This design was run with a modified .lib file in place of the original IHP SG13G2 PDK's. Gate delays, capacitances and power were changed (see the excerpt below), so these are not the results of the original IHP SG13G2. The PDK's .lef, .gds and wire RC files are unchanged.

$ cat src/rtl/ex_muldiv_if.sv
`default_nettype none
// ============================================================================
// Module   : ex_muldiv_if
// Purpose  : EX-stage <-> multiply/divide unit handshake and operand bundle.
// Revision : 1.0 - initial release
// ============================================================================
interface ex_muldiv_if #(
    parameter int DATA_W = 32
);
    logic                  start_i;
    logic                  annul_i;
    logic [2:0]            op_i;
    logic [DATA_W-1:0]     opdata1_i;
    logic [DATA_W-1:0]     opdata2_i;
    logic [DATA_W-1:0]     hi_i;
    logic [DATA_W-1:0]     lo_i;
    logic [2*DATA_W-1:0]   result_o;
    logic                  ready_o;
    logic                  busy_o;
    logic                  stallreq_o;

    modport master (
        output start_i, annul_i, op_i, opdata1_i, opdata2_i, hi_i, lo_i,
        input  result_o, ready_o, busy_o, stallreq_o
    );

    modport slave (
        input  start_i, annul_i, op_i, opdata1_i, opdata2_i, hi_i, lo_i,
        output result_o, ready_o, busy_o, stallreq_o
    );
endinterface
`default_nettype wire

$ cat src/rtl/ex_muldiv.sv
`default_nettype none
// ============================================================================
// Module   : ex_muldiv
// Purpose  : Multi-cycle MULT/MULTU/DIV/DIVU unit producing {HI,LO}; define
//            MULDIV_MADD_EN to enable the MADD/MADDU/MSUB/MSUBU accumulate ops.
// Revision : 1.0 - initial release
// ============================================================================
module ex_muldiv #(
    parameter int DATA_W  = 32,
    parameter int MUL_LAT = 2
) (
    input  wire logic  clk,
    input  wire logic  rst,
    ex_muldiv_if.slave bus
);
    localparam int c_CNT_MAX = (DATA_W > MUL_LAT) ? DATA_W : MUL_LAT;
    localparam int c_CNT_W   = $clog2(c_CNT_MAX + 1);
`ifdef MULDIV_MADD_EN
    localparam logic c_MADD_EN = 1'b1;
`else
    localparam logic c_MADD_EN = 1'b0;
`endif

    typedef enum logic [2:0] {
        S_IDLE     = 3'd0,
        S_MUL      = 3'd1,
        S_DIV_ZERO = 3'd2,
        S_DIV      = 3'd3,
        S_DONE     = 3'd4,
        S_ACC      = 3'd5
    } state_t;

    state_t                r_state;
    state_t                w_state_next;
    logic [2:0]            r_op;
    logic [DATA_W-1:0]     r_a;
    logic [DATA_W-1:0]     r_b;
    logic [DATA_W-1:0]     r_rem;
    logic [DATA_W-1:0]     r_quo;
    logic [c_CNT_W-1:0]    r_cnt;
    logic [2*DATA_W-1:0]   r_result;
    logic [2*DATA_W-1:0]   w_acc;

    function automatic logic [DATA_W-1:0] f_abs(input logic [DATA_W-1:0] v, input logic sgn);
        return (sgn && v[DATA_W-1]) ? -v : v;
    endfunction

    // Signed ops have op[0]=0; magnitudes feed both the multiplier and divider.
    logic                  w_sgn;
    logic [DATA_W-1:0]     w_mag_a;
    logic [DATA_W-1:0]     w_mag_b;
    logic [2*DATA_W-1:0]   w_umul;
    logic [2*DATA_W-1:0]   w_prod;
    logic                  w_neg_q;
    logic                  w_neg_r;
    logic [DATA_W:0]       w_shift;
    logic                  w_fits;
    logic [DATA_W-1:0]     w_rem_sub;
    logic [DATA_W-1:0]     w_quo_s;
    logic [DATA_W-1:0]     w_rem_s;
    logic                  w_illegal;
    logic                  w_mul_last;
    logic                  w_div_last;
    logic                  w_busy;
    logic                  w_accept;
    logic                  w_abort;

    assign w_sgn      = ~r_op[0];
    assign w_mag_a    = f_abs(r_a, w_sgn);
    assign w_mag_b    = f_abs(r_b, w_sgn);
    assign w_umul     = {{DATA_W{1'b0}}, w_mag_a} * {{DATA_W{1'b0}}, w_mag_b};
    assign w_neg_q    = w_sgn & (r_a[DATA_W-1] ^ r_b[DATA_W-1]);
    assign w_neg_r    = w_sgn & r_a[DATA_W-1];
    assign w_prod     = w_neg_q ? -w_umul : w_umul;

    // Restoring step: shift in the next dividend bit, subtract if it fits.
    assign w_shift    = {r_rem, r_quo[DATA_W-1]};
    assign w_fits     = w_shift[DATA_W] | (w_shift[DATA_W-1:0] >= w_mag_b);
    assign w_rem_sub  = w_shift[DATA_W-1:0] - w_mag_b;
    assign w_quo_s    = w_neg_q ? -r_quo : r_quo;
    assign w_rem_s    = w_neg_r ? -r_rem : r_rem;

    assign w_illegal  = r_op[2] & ~c_MADD_EN;
    assign w_mul_last = (r_cnt == c_CNT_W'(MUL_LAT - 1));
    assign w_div_last = (r_cnt == c_CNT_W'(DATA_W));

    assign w_busy     = (r_state == S_MUL) || (r_state == S_DIV_ZERO) ||
                        (r_state == S_DIV) || (r_state == S_ACC);
    assign w_accept   = (r_state == S_IDLE) && bus.start_i && !bus.annul_i;
    assign w_abort    = w_busy && (bus.annul_i || !bus.start_i);

    always_ff @(posedge clk) begin
        if (rst) r_state <= S_IDLE;
        else     r_state <= w_state_next;
    end

    always_comb begin
        w_state_next = r_state;
        case (r_state)
            S_IDLE: begin
                if (w_accept) begin
                    if (bus.op_i[2])
                        w_state_next = c_MADD_EN ? S_MUL : S_DIV_ZERO;
                    else if (bus.op_i[1])
                        w_state_next = (bus.opdata2_i == '0) ? S_DIV_ZERO : S_DIV;
                    else
                        w_state_next = S_MUL;
                end
            end
            S_MUL: begin
                if (w_abort)         w_state_next = S_IDLE;
                else if (w_mul_last) w_state_next = r_op[2] ? S_ACC : S_DONE;
            end
            S_ACC, S_DIV_ZERO: begin
                w_state_next = w_abort ? S_IDLE : S_DONE;
            end
            S_DIV: begin
                if (w_abort)         w_state_next = S_IDLE;
                else if (w_div_last) w_state_next = S_DONE;
            end
            S_DONE: begin
                if (!bus.start_i || bus.annul_i) w_state_next = S_IDLE;
            end
            default: w_state_next = S_IDLE;
        endcase
    end

`ifdef MULDIV_MADD_EN
    logic [2*DATA_W-1:0] r_acc;

    always_ff @(posedge clk) begin
        if (rst)           r_acc <= '0;
        else if (w_accept) r_acc <= {bus.hi_i, bus.lo_i};
    end

    assign w_acc = r_acc;
`else
    assign w_acc = '0;
`endif

    always_ff @(posedge clk) begin
        if (rst) begin
            r_op     <= '0;
            r_a      <= '0;
            r_b      <= '0;
            r_rem    <= '0;
            r_quo    <= '0;
            r_cnt    <= '0;
            r_result <= '0;
        end else if (w_accept) begin
            r_op  <= bus.op_i;
            r_a   <= bus.opdata1_i;
            r_b   <= bus.opdata2_i;
            r_cnt <= '0;
            r_rem <= '0;
            r_quo <= f_abs(bus.opdata1_i, ~bus.op_i[0]);
        end else if (w_abort) begin
            r_result <= '0;
        end else begin
            case (r_state)
                S_MUL: begin
                    r_cnt <= r_cnt + c_CNT_W'(1);
                    if (w_mul_last) r_result <= w_prod;
                end
                S_ACC: begin
                    r_result <= r_op[1] ? (w_acc - w_prod) : (w_acc + w_prod);
                end
                // Illegal ops share this one-cycle slot but complete with zero.
                S_DIV_ZERO: begin
                    r_result <= w_illegal ? '0 : {r_a, {DATA_W{1'b1}}};
                end
                S_DIV: begin
                    if (w_div_last) begin
                        r_result <= {w_rem_s, w_quo_s};
                    end else begin
                        r_cnt <= r_cnt + c_CNT_W'(1);
                        r_rem <= w_fits ? w_rem_sub : w_shift[DATA_W-1:0];
                        r_quo <= {r_quo[DATA_W-2:0], w_fits};
                    end
                end
                default: ;
            endcase
        end
    end

    assign bus.result_o   = r_result;
    assign bus.ready_o    = (r_state == S_DONE);
    assign bus.busy_o     = w_busy;
    assign bus.stallreq_o = bus.start_i & ~bus.ready_o;

endmodule
`default_nettype wire

$ cat src/flat_wrapper.sv
// flat-port wrapper written by rule: the top's interface ports become plain ports
module ex_muldiv_flat 
#(
    parameter int DATA_W  = 32,
    parameter int MUL_LAT = 2
)
  (clk, rst, bus_start_i, bus_annul_i, bus_op_i, bus_opdata1_i, bus_opdata2_i, bus_hi_i, bus_lo_i, bus_result_o, bus_ready_o, bus_busy_o, bus_stallreq_o);
  ex_muldiv_if #(.DATA_W(DATA_W)) bus_i ();
  input  wire logic clk;
  input  wire logic rst;
  input wire logic [$bits(bus_i.start_i)-1:0] bus_start_i;
  input wire logic [$bits(bus_i.annul_i)-1:0] bus_annul_i;
  input wire logic [$bits(bus_i.op_i)-1:0] bus_op_i;
  input wire logic [$bits(bus_i.opdata1_i)-1:0] bus_opdata1_i;
  input wire logic [$bits(bus_i.opdata2_i)-1:0] bus_opdata2_i;
  input wire logic [$bits(bus_i.hi_i)-1:0] bus_hi_i;
  input wire logic [$bits(bus_i.lo_i)-1:0] bus_lo_i;
  output wire logic [$bits(bus_i.result_o)-1:0] bus_result_o;
  output wire logic [$bits(bus_i.ready_o)-1:0] bus_ready_o;
  output wire logic [$bits(bus_i.busy_o)-1:0] bus_busy_o;
  output wire logic [$bits(bus_i.stallreq_o)-1:0] bus_stallreq_o;
  assign bus_i.start_i = bus_start_i;
  assign bus_i.annul_i = bus_annul_i;
  assign bus_i.op_i = bus_op_i;
  assign bus_i.opdata1_i = bus_opdata1_i;
  assign bus_i.opdata2_i = bus_opdata2_i;
  assign bus_i.hi_i = bus_hi_i;
  assign bus_i.lo_i = bus_lo_i;
  assign bus_result_o = bus_i.result_o;
  assign bus_ready_o = bus_i.ready_o;
  assign bus_busy_o = bus_i.busy_o;
  assign bus_stallreq_o = bus_i.stallreq_o;
  ex_muldiv #(.DATA_W(DATA_W), .MUL_LAT(MUL_LAT)) u_core (.clk(clk), .rst(rst), .bus(bus_i));
endmodule
$ cat config.mk
export PLATFORM = ihp-sg13g2
export DESIGN_NAME = ex_muldiv_flat
export DESIGN_NICKNAME = d
export VERILOG_FILES = /design/src/rtl/ex_muldiv_if.sv /design/src/rtl/ex_muldiv.sv /design/src/flat_wrapper.sv
export SDC_FILE = /design/constraint.sdc
export NUM_CORES = 2
export LEC_CHECK = 0
export ABC_AREA = 1
export BUFFER_PORTS_ARGS = -buffer_cell sg13g2_buf_2
export CORE_MARGIN = 20
export CORE_UTILIZATION = 45
export DETAILED_ROUTE_END_ITERATION = 10
export HOLD_SLACK_MARGIN = 0.15
export LIB_FILES = /design/modified/sg13g2_stdcell_typ_1p20V_25C.lib
export PLACE_DENSITY = 0.59
export SETUP_SLACK_MARGIN = 0.02
export SLEW_MARGIN = 20
export SYNTH_ARGS = -nofsm -noshare
export SYNTH_HDL_FRONTEND = slang
export SYNTH_SLANG_ARGS = --single-unit
$ cat constraint.sdc
create_clock -name clk -period 6.6 [get_ports clk]
set_input_delay 0.66 -clock clk [delete_from_list [all_inputs] [get_ports clk]]
set_output_delay 0.66 -clock clk [all_outputs]
set_load 0.1 [all_outputs]
$ cat ihp-sg13g2_excerpts/config.mk
# From ihp-sg13g2/config.mk (excerpt)
# A value set with ?= is a default, which the design's own settings replace.
export DONT_USE_CELLS += \
sg13g2_lgcp_1 \
sg13g2_sighold \
sg13g2_slgcp_1 \
sg13g2_dfrbp_2
export MIN_ROUTING_LAYER    ?= Metal2
export MAX_ROUTING_LAYER    ?= Metal5
$ cat ihp-sg13g2_excerpts/tech.lef
# From ihp-sg13g2/lef/sg13g2_tech.lef (excerpt)
LAYER Metal1
  TYPE ROUTING ;
  DIRECTION HORIZONTAL ;
  PITCH 0.42 ;
  WIDTH 0.16 ;
END Metal1
LAYER Metal2
  TYPE ROUTING ;
  DIRECTION VERTICAL ;
  PITCH 0.48 ;
  WIDTH 0.20 ;
END Metal2
LAYER Metal3
  TYPE ROUTING ;
  DIRECTION HORIZONTAL ;
  PITCH 0.42 ;
  WIDTH 0.20 ;
END Metal3
LAYER Metal4
  TYPE ROUTING ;
  DIRECTION VERTICAL ;
  PITCH 0.48 ;
  WIDTH 0.20 ;
END Metal4
LAYER Metal5
  TYPE ROUTING ;
  DIRECTION HORIZONTAL ;
  PITCH 0.42 ;
  WIDTH 0.20 ;
END Metal5
# From ihp-sg13g2/lef/sg13g2_stdcell.lef (excerpt)
SITE CoreSite
  CLASS CORE ;
  SIZE 0.48 BY 3.78 ;
END CoreSite
$ cat ihp-sg13g2_excerpts/setRC.tcl
# From ihp-sg13g2/setRC.tcl (excerpt)
# Resistance in kohm and capacitance in pF, per um of wire. Final timing uses extracted values instead.
set_layer_rc -layer Metal2 -resistance 2.53519E-03 -capacitance 1.69121E-04
set_layer_rc -layer Metal3 -resistance 1.54329E-03 -capacitance 1.82832E-04
set_layer_rc -layer Metal4 -resistance 6.31424E-04 -capacitance 1.66454E-04
set_layer_rc -layer Metal5 -resistance 6.84051E-04 -capacitance 8.57431E-05
set_wire_rc -signal -resistance 2.07259E-03 -capacitance 1.73072E-04
set_wire_rc -clock -resistance 2.48603E-03 -capacitance 1.44812E-04
$ cat ihp-sg13g2_excerpts/modified/cells.lib
/* Modified .lib (not the original IHP SG13G2 values) */
/* Excerpt of the modified library that the flow read. Cells: for some kinds of gate, the type with
   the most instances after synthesis. Some cells of the worst setup path after layout are included.
   Some of that path's arcs have their delay table, with only the index points near the path's slews
   and loads. Further tables are examples, with their first few index points only. Other cells,
   attributes and tables are omitted. */
/* /design/modified/sg13g2_stdcell_typ_1p20V_25C.lib (modified) */
library (sg13g2_stdcell_typ_1p20V_25C) {
  delay_model : table_lookup;
  capacitive_load_unit (1,pf);
  leakage_power_unit : "1pW";
  time_unit : "1ns";
  voltage_unit : "1V";
  input_threshold_pct_fall : 50;
  input_threshold_pct_rise : 50;
  nom_voltage : 1.2;
  output_threshold_pct_fall : 50;
  output_threshold_pct_rise : 50;
  slew_lower_threshold_pct_fall : 20;
  slew_lower_threshold_pct_rise : 20;
  slew_upper_threshold_pct_fall : 80;
  slew_upper_threshold_pct_rise : 80;
  power_lut_template (POWER_7x7ds1) {
    variable_1 : input_transition_time;
    variable_2 : total_output_net_capacitance;
  }
  lu_table_template (TIMING_DELAY_7x7ds1) {
    variable_1 : input_net_transition;
    variable_2 : total_output_net_capacitance;
  }
  power_lut_template (passive_POWER_7x1ds1) {
    variable_1 : input_transition_time;
  }
  cell (sg13g2_a21o_1) {
    area : 12.7008;
    cell_leakage_power : 144.049;
    pin (X) {
      direction : "output";
      function : "((A1*A2)+B1)";
      timing () {
        related_pin : "A1";
        timing_sense : positive_unate;
        timing_type : combinational;
        cell_rise (TIMING_DELAY_7x7ds1) {
          index_1 ("0.0186, 0.0966");
          index_2 ("0.001, 0.0234, 0.039");
          values ( \
            "0.0702688, 0.13177, 0.170062", \
            "0.101479, 0.163089, 0.201362" \
          );
        }
      }
    }
    pin (A1) {
      direction : "input";
      capacitance : 0.00236429;
    }
    pin (A2) {
      direction : "input";
      capacitance : 0.00244239;
    }
    pin (B1) {
      direction : "input";
      capacitance : 0.00228952;
    }
  }
  cell (sg13g2_and2_1) {
    area : 9.072;
    cell_leakage_power : 108.712;
    pin (X) {
      direction : "output";
      function : "(A*B)";
      timing () {
        related_pin : "A";
        timing_sense : positive_unate;
        timing_type : combinational;
        cell_rise (TIMING_DELAY_7x7ds1) {
          index_1 ("0.0186, 0.0966");
          index_2 ("0.001, 0.0234, 0.039");
          values ( \
            "0.0457453, 0.0932066, 0.123362", \
            "0.0679562, 0.116089, 0.146192" \
          );
        }
      }
    }
    pin (A) {
      direction : "input";
      capacitance : 0.00193235;
    }
    pin (B) {
      direction : "input";
      capacitance : 0.00192745;
    }
  }
  cell (sg13g2_buf_1) {
    area : 7.2576;
    cell_leakage_power : 108.111;
    pin (X) {
      direction : "output";
      function : "A";
      timing () {
        related_pin : "A";
        timing_sense : positive_unate;
        timing_type : combinational;
        cell_rise (TIMING_DELAY_7x7ds1) {
          index_1 ("0.0966, 0.174, 0.3294, 0.6408");
          index_2 ("0.039, 0.0648");
          values ( \
            "0.148514, 0.203811", \
            "0.165044, 0.220435", \
            "0.189563, 0.244704", \
            "0.22493, 0.28" \
          );
        }
      }
    }
    pin (A) {
      direction : "input";
      capacitance : 0.00192388;
    }
  }
  cell (sg13g2_dfrbpq_1) {
    area : 48.9888;
    cell_leakage_power : 464.57;
    pin (Q) {
      direction : "output";
      function : "IQ";
      timing () {
        related_pin : "CLK";
        timing_sense : non_unate;
        timing_type : rising_edge;
        cell_rise (TIMING_DELAY_7x7ds1) {
          index_1 ("0.0186, 0.0966, 0.174");
          index_2 ("0.0648, 0.108");
          values ( \
            "0.269394, 0.365027", \
            "0.299717, 0.395414", \
            "0.320138, 0.415805" \
          );
        }
      }
    }
    pin (CLK) {
      direction : "input";
      capacitance : 0.00296356;
      internal_power () {
        rise_power (passive_POWER_7x1ds1) {
          index_1 ("0.0186, 0.0966");
          values ( \
            "0.0101631, 0.00980766" \
          );
        }
      }
    }
    pin (D) {
      direction : "input";
      capacitance : 0.00151899;
    }
    pin (RESET_B) {
      direction : "input";
      capacitance : 0.00544273;
    }
    ff (IQ,IQN) {
      clear : "RESET_B'";
      clocked_on : "CLK";
      next_state : "D";
    }
  }
  cell (sg13g2_inv_1) {
    area : 5.4432;
    cell_leakage_power : 46.6224;
    pin (Y) {
      direction : "output";
      function : "!(A)";
      internal_power () {
        related_pin : "A";
        rise_power (POWER_7x7ds1) {
          index_1 ("0.0186, 0.0966");
          index_2 ("0.001, 0.0234");
          values ( \
            "0.00154874, 0.00199158", \
            "0.00154828, 0.00174507" \
          );
        }
      }
    }
    pin (A) {
      direction : "input";
      capacitance : 0.00243733;
    }
  }
  cell (sg13g2_inv_2) {
    area : 7.2576;
    pin (Y) {
      direction : "output";
      function : "!(A)";
      timing () {
        related_pin : "A";
        timing_sense : negative_unate;
        timing_type : combinational;
        cell_rise (TIMING_DELAY_7x7ds1) {
          index_1 ("0.0186, 0.0966, 0.174");
          index_2 ("0.001, 0.0468, 0.078");
          values ( \
            "0.0110867, 0.0522673, 0.0790804", \
            "0.0208714, 0.0785639, 0.106452", \
            "0.0256224, 0.0992651, 0.1305" \
          );
        }
      }
    }
    pin (A) {
      direction : "input";
      capacitance : 0.00482365;
    }
  }
  cell (sg13g2_nand2_1) {
    area : 7.2576;
    cell_leakage_power : 49.5598;
    pin (Y) {
      direction : "output";
      function : "!(A*B)";
      internal_power () {
        related_pin : "B";
        rise_power (POWER_7x7ds1) {
          index_1 ("0.0186, 0.0966, 0.174");
          index_2 ("0.001, 0.0234");
          values ( \
            "0.00118925, 0.0012792", \
            "0.00109625, 0.00119621", \
            "0.00116717, 0.00115861" \
          );
        }
      }
    }
    pin (A) {
      direction : "input";
      capacitance : 0.0023376;
    }
    pin (B) {
      direction : "input";
      capacitance : 0.00241228;
    }
  }
  cell (sg13g2_nand3b_1) {
    area : 12.7008;
    pin (Y) {
      direction : "output";
      function : "!(!A_N*B*C)";
      timing () {
        related_pin : "B";
        timing_sense : negative_unate;
        timing_type : combinational;
        cell_rise (TIMING_DELAY_7x7ds1) {
          index_1 ("0.0186, 0.0966, 0.174, 0.3294");
          index_2 ("0.001, 0.0234");
          values ( \
            "0.0154635, 0.04942", \
            "0.0302297, 0.0724038", \
            "0.0383126, 0.090903", \
            "0.049025, 0.12012" \
          );
        }
      }
    }
    pin (A_N) {
      direction : "input";
      capacitance : 0.00180027;
    }
    pin (B) {
      direction : "input";
      capacitance : 0.0024082;
    }
    pin (C) {
      direction : "input";
      capacitance : 0.00242177;
    }
  }
  cell (sg13g2_nor2_1) {
    area : 7.2576;
    cell_leakage_power : 52.2418;
    pin (Y) {
      direction : "output";
      function : "!(A+B)";
      timing () {
        related_pin : "A";
        timing_sense : negative_unate;
        timing_type : combinational;
        cell_rise (TIMING_DELAY_7x7ds1) {
          index_1 ("0.0186, 0.0966, 0.174");
          index_2 ("0.001, 0.0234");
          values ( \
            "0.0377531, 0.155625", \
            "0.0590495, 0.183636", \
            "0.0706212, 0.208076" \
          );
        }
      }
    }
    pin (A) {
      direction : "input";
      capacitance : 0.00240214;
    }
    pin (B) {
      direction : "input";
      capacitance : 0.00230606;
    }
  }
  cell (sg13g2_o21ai_1) {
    area : 9.072;
    cell_leakage_power : 117.775;
    pin (Y) {
      direction : "output";
      function : "!((A1+A2)*B1)";
      timing () {
        related_pin : "A1";
        timing_sense : negative_unate;
        timing_type : combinational;
        cell_rise (TIMING_DELAY_7x7ds1) {
          index_1 ("0.0186, 0.0966");
          index_2 ("0.001, 0.0234");
          values ( \
            "0.0494627, 0.165484", \
            "0.0705577, 0.189464" \
          );
        }
      }
    }
    pin (A1) {
      direction : "input";
      capacitance : 0.00289953;
    }
    pin (A2) {
      direction : "input";
      capacitance : 0.00287292;
    }
    pin (B1) {
      direction : "input";
      capacitance : 0.00276028;
    }
  }
  cell (sg13g2_or2_1) {
    area : 9.072;
    cell_leakage_power : 60.8944;
    pin (X) {
      direction : "output";
      function : "(A+B)";
      timing () {
        related_pin : "A";
        timing_sense : positive_unate;
        timing_type : combinational;
        cell_rise (TIMING_DELAY_7x7ds1) {
          index_1 ("0.0186, 0.0966, 0.174");
          index_2 ("0.001, 0.0234, 0.039");
          values ( \
            "0.0450934, 0.0978728, 0.132619", \
            "0.0748243, 0.128022, 0.162811", \
            "0.0939976, 0.147891, 0.182647" \
          );
        }
      }
    }
    pin (A) {
      direction : "input";
      capacitance : 0.00209844;
    }
    pin (B) {
      direction : "input";
      capacitance : 0.00195255;
    }
  }
  cell (sg13g2_tiehi) {
    area : 7.2576;
    cell_leakage_power : 33.0977;
    pin (L_HI) {
      direction : "output";
      function : "1";
    }
  }
  cell (sg13g2_xnor2_1) {
    area : 14.5152;
    cell_leakage_power : 167.5;
    pin (Y) {
      direction : "output";
      function : "!(A^B)";
      timing () {
        related_pin : "B";
        timing_sense : non_unate;
        timing_type : combinational;
        cell_rise (TIMING_DELAY_7x7ds1) {
          index_1 ("0.0186, 0.0966, 0.174");
          index_2 ("0.0648, 0.108");
          values ( \
            "0.301577, 0.48053", \
            "0.3278, 0.507103", \
            "0.353186, 0.532356" \
          );
        }
      }
    }
    pin (A) {
      direction : "input";
      capacitance : 0.00539692;
    }
    pin (B) {
      direction : "input";
      capacitance : 0.00488478;
    }
  }
}
(results with the modified .lib)
Word-level counts from Yosys, hierarchy flattened
Cells that the tools add are included.
Widths: inputs -> output; s select.

word-level totals
  register bits = 204
  bits in latches = 0
  RAM bits = 0
  bits in read-only memories = 0
  input port bits = 135
  output and inout port bits = 67
  word-level logic and storage cells = 99
  memories = 0

cells by class
  $add $sub $neg = 9
  $mul = 1
  div/mod/pow operators = 0
  $lt $le $gt $ge = 1
  equal/unequal tests = 14
  shift operators = 0
  muxes and demuxes = 31
  bitwise gates (word level) = 11
  reduce and logical (&&, ||, !) cells = 24

operator list
  operator               count
  $mux 64                6
  $mux 32                10
  $pmux 64 s4            1
  $neg 32->32            5
  $mul 32x32->64         1
  $neg 64->64            1
  $sub 1x64->64 const A  1
  $ge 32x32->1           1
  $logic_not 32->1       1
  $sub 32x32->32         1
  $mux 3                 9
  $pmux 3 s5             1
  $pmux 6 s2             1
  $reduce_and 3->1       3
  $reduce_and 4->1       2
  $add 6x1->6 const B    1
  $eq 3x2->1 const B     2
  $eq 3x3->1 const B     2
  $eq 6x1->1 const B     1
  $eq 6x6->1 const B     1
  $logic_and 1x1->1      6
  $mux 6                 1
  $ne 2x2->1 const B     3
  $ne 3x1->1 const B     2
  13 further kinds       28

Depth between registers and ports, before layout
  depth in word-level cells = 10
  gate-level depth with buffers = 114
  mapped depth without buffers = 98

Worst setup path before layout
Ideal clock, no wire load.

  path kind = register to register
  start = register u_core.r_b[1]
  end = register u_core.r_result[63] (netlist: u_core.bus.result_o[63])
  library setup time = 0.089 ns
  data arrival time = 3.907 ns
  path slack = 2.604 ns
  cell stages (with the launch flop) = 106
  buffers on the path = 27
  clock period less this slack = 3.996 ns
  path through = dfrbpq_1 -> buf_16 -> inv_2 -> nand3_1 -> buf_4 -> inv_4 -> nand4_1 -> buf_2 -> inv_2 -> nand4_1 -> buf_2 -> nand3_1 -> buf_8 -> nand3_1 -> inv_1 -> nand3_1 -> buf_8 -> nand3b_1 -> [70 not listed] -> nor2_2 -> nand4_1 -> buf_4 -> inv_8 -> nand4_1 -> buf_4 -> inv_8 -> nand4_1 -> buf_4 -> nand3_1 -> nand2_2 -> nand2_1 -> nand3_1 -> nand2_2 -> nand2_1 -> nand2_2 -> nand2_2 -> inv_2

between the ends
  cells in the longest elaborated chain, start to end = 9
  elaborated cells on any way between the ends = 10
  classes of those cells = add/sub (3); mul (1); mux (6)

RTL lines
  item                    line              RTL
  from (decl)             ex_muldiv.sv:37   logic [DATA_W-1:0] r_b;
  from (signal assigned)  ex_muldiv.sv:153  r_b <= bus.opdata2_i;
  $neg 32->32             ex_muldiv.sv:45   return (sgn && v[DATA_W-1]) ? -v : v;
  $mux 32 (*)             ex_muldiv.sv:45
  $mul 32x32->64 (*)      ex_muldiv.sv:71   assign w_umul = {{DATA_W{1'b0}}, w_mag_a} * {{DATA_W{1'b0}}, w_mag_b};
  $neg 64->64             ex_muldiv.sv:74   assign w_prod = w_neg_q ? -w_umul : w_umul;
  $mux 64 (*)             ex_muldiv.sv:74
  $sub 1x64->64           ex_muldiv.sv:166  r_result <= r_op[1] ? (w_acc - w_prod) : (w_acc + w_prod);
  $mux 64                 ex_muldiv.sv:166
  $pmux 64 s4 (*)         ex_muldiv.sv:160  case (r_state)
  $mux 64 (*)             ex_muldiv.sv:157  end else if (w_abort) begin
  to (signal assigned)    ex_muldiv.sv:163  if (w_mul_last) r_result <= w_prod;
  to (signal assigned)    ex_muldiv.sv:166
  to (signal assigned)    ex_muldiv.sv:170  r_result <= w_illegal ? '0 : {r_a, {DATA_W{1'b1}}};
  to (decl)               ex_muldiv.sv:41   logic [2*DATA_W-1:0] r_result;

Every way passes the cells marked *; elsewhere a longest branch is shown, timed or not. The select of a mux whose other input is x is not followed.
A chain may end at the register's enable or synchronous reset.

Worst setup path in the final report
  start = register u_core.r_a[0]
  end = register u_core.r_result[63] (netlist: u_core.bus.result_o[63])

between the ends
  cells in the longest elaborated chain, start to end = 9
  elaborated cells on any way between the ends = 10
  classes of those cells = add/sub (3); mul (1); mux (6)

RTL lines
  item                    line              RTL
  from (decl)             ex_muldiv.sv:36   logic [DATA_W-1:0] r_a;
  from (signal assigned)  ex_muldiv.sv:152  r_a <= bus.opdata1_i;
  $neg 32->32             ex_muldiv.sv:45
  $mux 32 (*)             ex_muldiv.sv:45
  $mul 32x32->64 (*)      ex_muldiv.sv:71
  $neg 64->64             ex_muldiv.sv:74
  $mux 64 (*)             ex_muldiv.sv:74
  $sub 1x64->64           ex_muldiv.sv:166
  $mux 64                 ex_muldiv.sv:166
  $pmux 64 s4 (*)         ex_muldiv.sv:160
  $mux 64 (*)             ex_muldiv.sv:157

Marks and branches as above.

Use of the excerpt's cells after synthesis
instances and area
  cell              count  total area (um^2)
  nand2_1           5760   41803.8
  inv_1             1771   9639.9
  o21ai_1           524    4753.7
  xnor2_1           488    7083.4
  buf_1             452    3280.4
  dfrbpq_1          204    9993.7
  a21o_1            111    1409.8
  nand3b_1          106    1346.3
  inv_2             90     653.2
  and2_1            77     698.5
  nor2_1            32     232.2
  or2_1             5      45.4
  tiehi             1      7.3
  other types (21)  4559   49937.7
  total             14180  130885.4

Worst setup path after layout, arc by arc
With extracted wires. A load is pins plus wire; the timer also models wire resistance, so a delay can differ from the table's value at that load.

start of the path
  path kind = register to register
  clock arrival at the launching flip-flop = 0.1885 ns

arc by arc
  cell             arc       transitions   wire delay to the input (ns)  input slew (ns)  fanout  load capacitance (pF)  arc delay (ns)
  dfrbpq_1         CLK to Q  rise to rise  0.0000                        0.0205           7       0.1006                 0.3467
  nand2_1          B to Y    rise to fall  0.0022                        0.3273           1       0.0058                 0.0662
  xnor2_1          B to Y    fall to rise  0.0000                        0.0422           8       0.0718                 0.3376
  buf_1            A to X    rise to rise  0.0015                        0.4347           8       0.0447                 0.2125
  buf_1            A to X    rise to rise  0.0013                        0.1451           8       0.0527                 0.1870
  nand3_1          C to Y    rise to fall  0.0003                        0.1688           2       0.0131                 0.0952
  inv_1            A to Y    fall to rise  0.0002                        0.0721           3       0.0210                 0.0650
  nand3_1          A to Y    rise to fall  0.0002                        0.0622           5       0.0239                 0.1076
  nand3b_1         B to Y    fall to rise  0.0005                        0.1164           3       0.0118                 0.0540
  nand3_1          A to Y    rise to fall  0.0000                        0.0420           2       0.0070                 0.0471
  nand3_1          B to Y    fall to rise  0.0000                        0.0432           3       0.0102                 0.0352
  nand3_1          A to Y    rise to fall  0.0001                        0.0356           4       0.0129                 0.0652
  [47 not listed]  --        --            --                            --               --      --                     --
  nand4_1          A to Y    rise to fall  0.0001                        0.0254           3       0.0297                 0.1524
  inv_8            A to Y    fall to rise  0.0006                        0.1827           3       0.0174                 0.0298
  nand4_1          A to Y    rise to fall  0.0002                        0.0255           4       0.0164                 0.0969
  nand3_1          A to Y    fall to rise  0.0001                        0.1114           2       0.0094                 0.0447
  nand2_2          A to Y    rise to fall  0.0001                        0.0362           2       0.0099                 0.0280
  nand2_1          A to Y    fall to rise  0.0001                        0.0228           1       0.0037                 0.0168
  nand3_1          A to Y    rise to fall  0.0000                        0.0206           1       0.0054                 0.0380
  nand2_2          A to Y    fall to rise  0.0000                        0.0410           1       0.0032                 0.0155
  nand2_1          A to Y    rise to fall  0.0000                        0.0112           1       0.0051                 0.0238
  nand2_2          A to Y    fall to rise  0.0000                        0.0243           1       0.0065                 0.0159
  nand2_2          A to Y    rise to fall  0.0001                        0.0148           1       0.0054                 0.0193
  inv_2            A to Y    fall to rise  0.0000                        0.0195           1       0.0022                 0.0122

at the end point
  data arrival time = 5.1175 ns
  data required time = 6.6973 ns
  path slack = 1.5798 ns

(results with the modified .lib)
==> metrics.txt <==
Antenna diodes 0; YS warnings 1; average cell area after synthesis 9.230 sq um; Well Taps 0; Mapped Cells 14,180; NetSw 4552 uW; setup_tns 0 ps; die area 335,600 sq um; Remaining Overflow, GRT 0; Critical-path top delay cell dfrbpq_1; Resized cells post-CTS 0; CP startpoint kind flip-flop; worst path required time 6700 ps; most used cell, CP nand3_1; pwr dens 66.93 nW/um^2; CTS tree built; Iter 0 DRT Violations 3,948; Total GRT Usage 0.1124; clk sinks 204; vias in the first global route 74,870; synthesized area 130,900 sq um; vias 79,350; Leak 6.108 uW; H-tree depth 2; Clk pin slew, worst setup/hold paths 20 ps; DR DRC count 0; Final Util 0.4340; library cells used by synthesis 34; ratio of cells with drive above 1 in the final layout 0.05059; nets@finish 14,090; largest net degree at the start of global routing 9; sequential share of power 0.200; HP Class reg -> reg; Clk Latency, worst-skew pair 190 ps; switching fraction of total power 0.5455; most common cell after layout, fill and taps aside nand2_1; Vias/cell 5.686; VDD IR max 0.01011 V; Worst-Margin Slew 587.2 ps; Hold Vio Cnt, Final 0; endpoints failing setup 0; slowest stage delay, CP 350 ps; WL/cell 21.75 microns; worst-path fanout max 8; flops & latches, synth 204; global-route wire length before repair 462.1 mm; setup slack, reg-to-reg 1580 ps; post-detailed-route count of antenna-violating nets 0; Comb power frac 0.678; # port buffers 137; CP Capture Type flip-flop; Max Root-Sink Buffers 3; die width 579.3 microns; CTS root buffer buf_16; fmax 199.2 MHz; IO Pins 202; Post-Route WL 303.5 mm; CTS buffer count 31; max_cap viols 0; Slew HR 0.7658; post-synthesis sequential area ratio 0.07635; RSZ-0062 raised after global routing false; fin crit share 0.7606; Worst EP arrival 5120 ps; half-perimeter wire length after placement 268.3 mm; Core Area 287,300 sq um; DR pass1 iterations 5; clock power share 0.122; Initial Util 0.4556; initial antenna violation count 1; most frequent cells in the layout nand2_1, nand3_1, inv_1, o21ai_1, buf_1; Placer Congestion 0.5447; shortest period the worst path allows 5020 ps; Die Span Y 579.3 microns; WS Path Type reg -> reg; skew final 9.149 ps; status completed; max-fanout violation count 0; post-CTS setup buffers 0; CTS Hold Buffers Added 0; Layout area overhead -4.741%; Site Rows 141; Internal Power 3787 uW; Slew Viols, Final 0
==> routing by layer <==
| layer | wire [microns] | up-vias | GRT usage | share of wire |
|---|---|---|---|---|
| Metal1 | - | 42740 | - | - |
| Metal2 | 139500 | 34840 | 0.2423 | 0.46 |
| Metal3 | 146500 | 1731 | 0.2040 | 0.48 |
| Metal4 | 16810 | 30 | 0.005855 | 0.055 |
| Metal5 | 611 | - | 0.0005395 | 0.0020 |
==> final cells by class <==
class | instances | area, sq um
tie cells | 204 | 1481
clock buffers | 35 | 1544
fillers | 20000 | 162600
flip-flops and latches | 204 | 9994
inverters | 1934 | 11150
multi-input cells | 10930 | 95540
repair buffers | 650 | 4971
==> synthesized netlist by cell type, drive strengths merged <==
cell	n	area (sq um)
dlygate4sd2	2	29.03
a221oi	1	14.52
buf	1110	14170
nand3b	106	1346
nand4	132	1437
nand2b	455	4199
o21ai	524	4754
nand2	6107	45580
inv	1934	11150
xor2	455	6604
nor3	6	54.43
xnor2	488	7083
nand3	2397	21750
a21oi	15	136.1
nor4	9	97.98
tiehi	1	7.258
a21o	111	1410
and2	79	720.3
dfrbpq	204	9994
or2	5	45.36
nor2b	1	9.072
nor2	38	297.6
==> power groups by stage <==
stage	clock network, uW	logic, uW	registers, uW
5_1_grt	1060	6480	1680
3_3_place_gp	0	5570	1680
3_5_place_dp	0	5610	1680
2_1_floorplan	0	4130	1730
4_1_cts	1010	5640	1670
6_report	1020	5660	1670
==> through the flow <==
| step | cell area [sq um] | setup WS (ps) | power [uW] | hold slack [ps] | instances |
|---|---|---|---|---|---|
| floorplan | 132400 | 2604 | 5857 | 215.3 | 14380 |
| global placement | 123100 | 1662 | 7254 | 223.6 | 13920 |
| detailed placement | 123100 | 1621 | 7290 | 225.1 | 13920 |
| CTS | 124700 | 1598 | 8320 | 228.0 | 13960 |
| global route | 124700 | 1058 | 9209 | 243.7 | 13960 |
| finish | 124700 | 1580 | 8345 | 228.2 | 13960 |
==> path summary, 6_finish.rpt <==
path                                         startpoint  depth (start not counted)                       to
worst max-delay path                      u_core.r_a[0]                         70  u_core.bus.result_o[63]
worst min-delay path            u_core.bus.result_o[58]                          4  u_core.bus.result_o[58]
worst max register to register            u_core.r_a[0]                         70  u_core.bus.result_o[63]
worst min register to register  u_core.bus.result_o[58]                          4  u_core.bus.result_o[58]
==> cells by family (layout without fill, tap and decap cells) <==
group / count (synthesis) / count (layout) / share of synthesized area
other: 1 / 204 / 0.00005545
xor gates and xnor gates: 943 / 943 / 0.1046
buffers and inverters: 3046 / 2619 / 0.1937
DFF: 204 / 204 / 0.07635
and+or+nand+nor: 9335 / 9335 / 0.5771
AOI/OAI and AO/OA: 651 / 651 / 0.04824
==> worst max-delay path: cells and delay by family, from the launching register on <==
family | cells | cell delay, ps
flops | 1 | 350
simple gates | 56 | 3550
xor+xnor | 1 | 340
buf+inv | 13 | 710
==> flip-flops by register name (all words and copies together), names as in the netlist <==
signal	cells
u_core.r_quo	32
u_core.r_a	32
u_core.r_rem	32
u_core.r_op	3
u_core.r_b	32
u_core.r_cnt	6
u_core.r_state	3
u_core.bus.result_o	64
No activity file was read; power rests on OpenSTA's default activity.
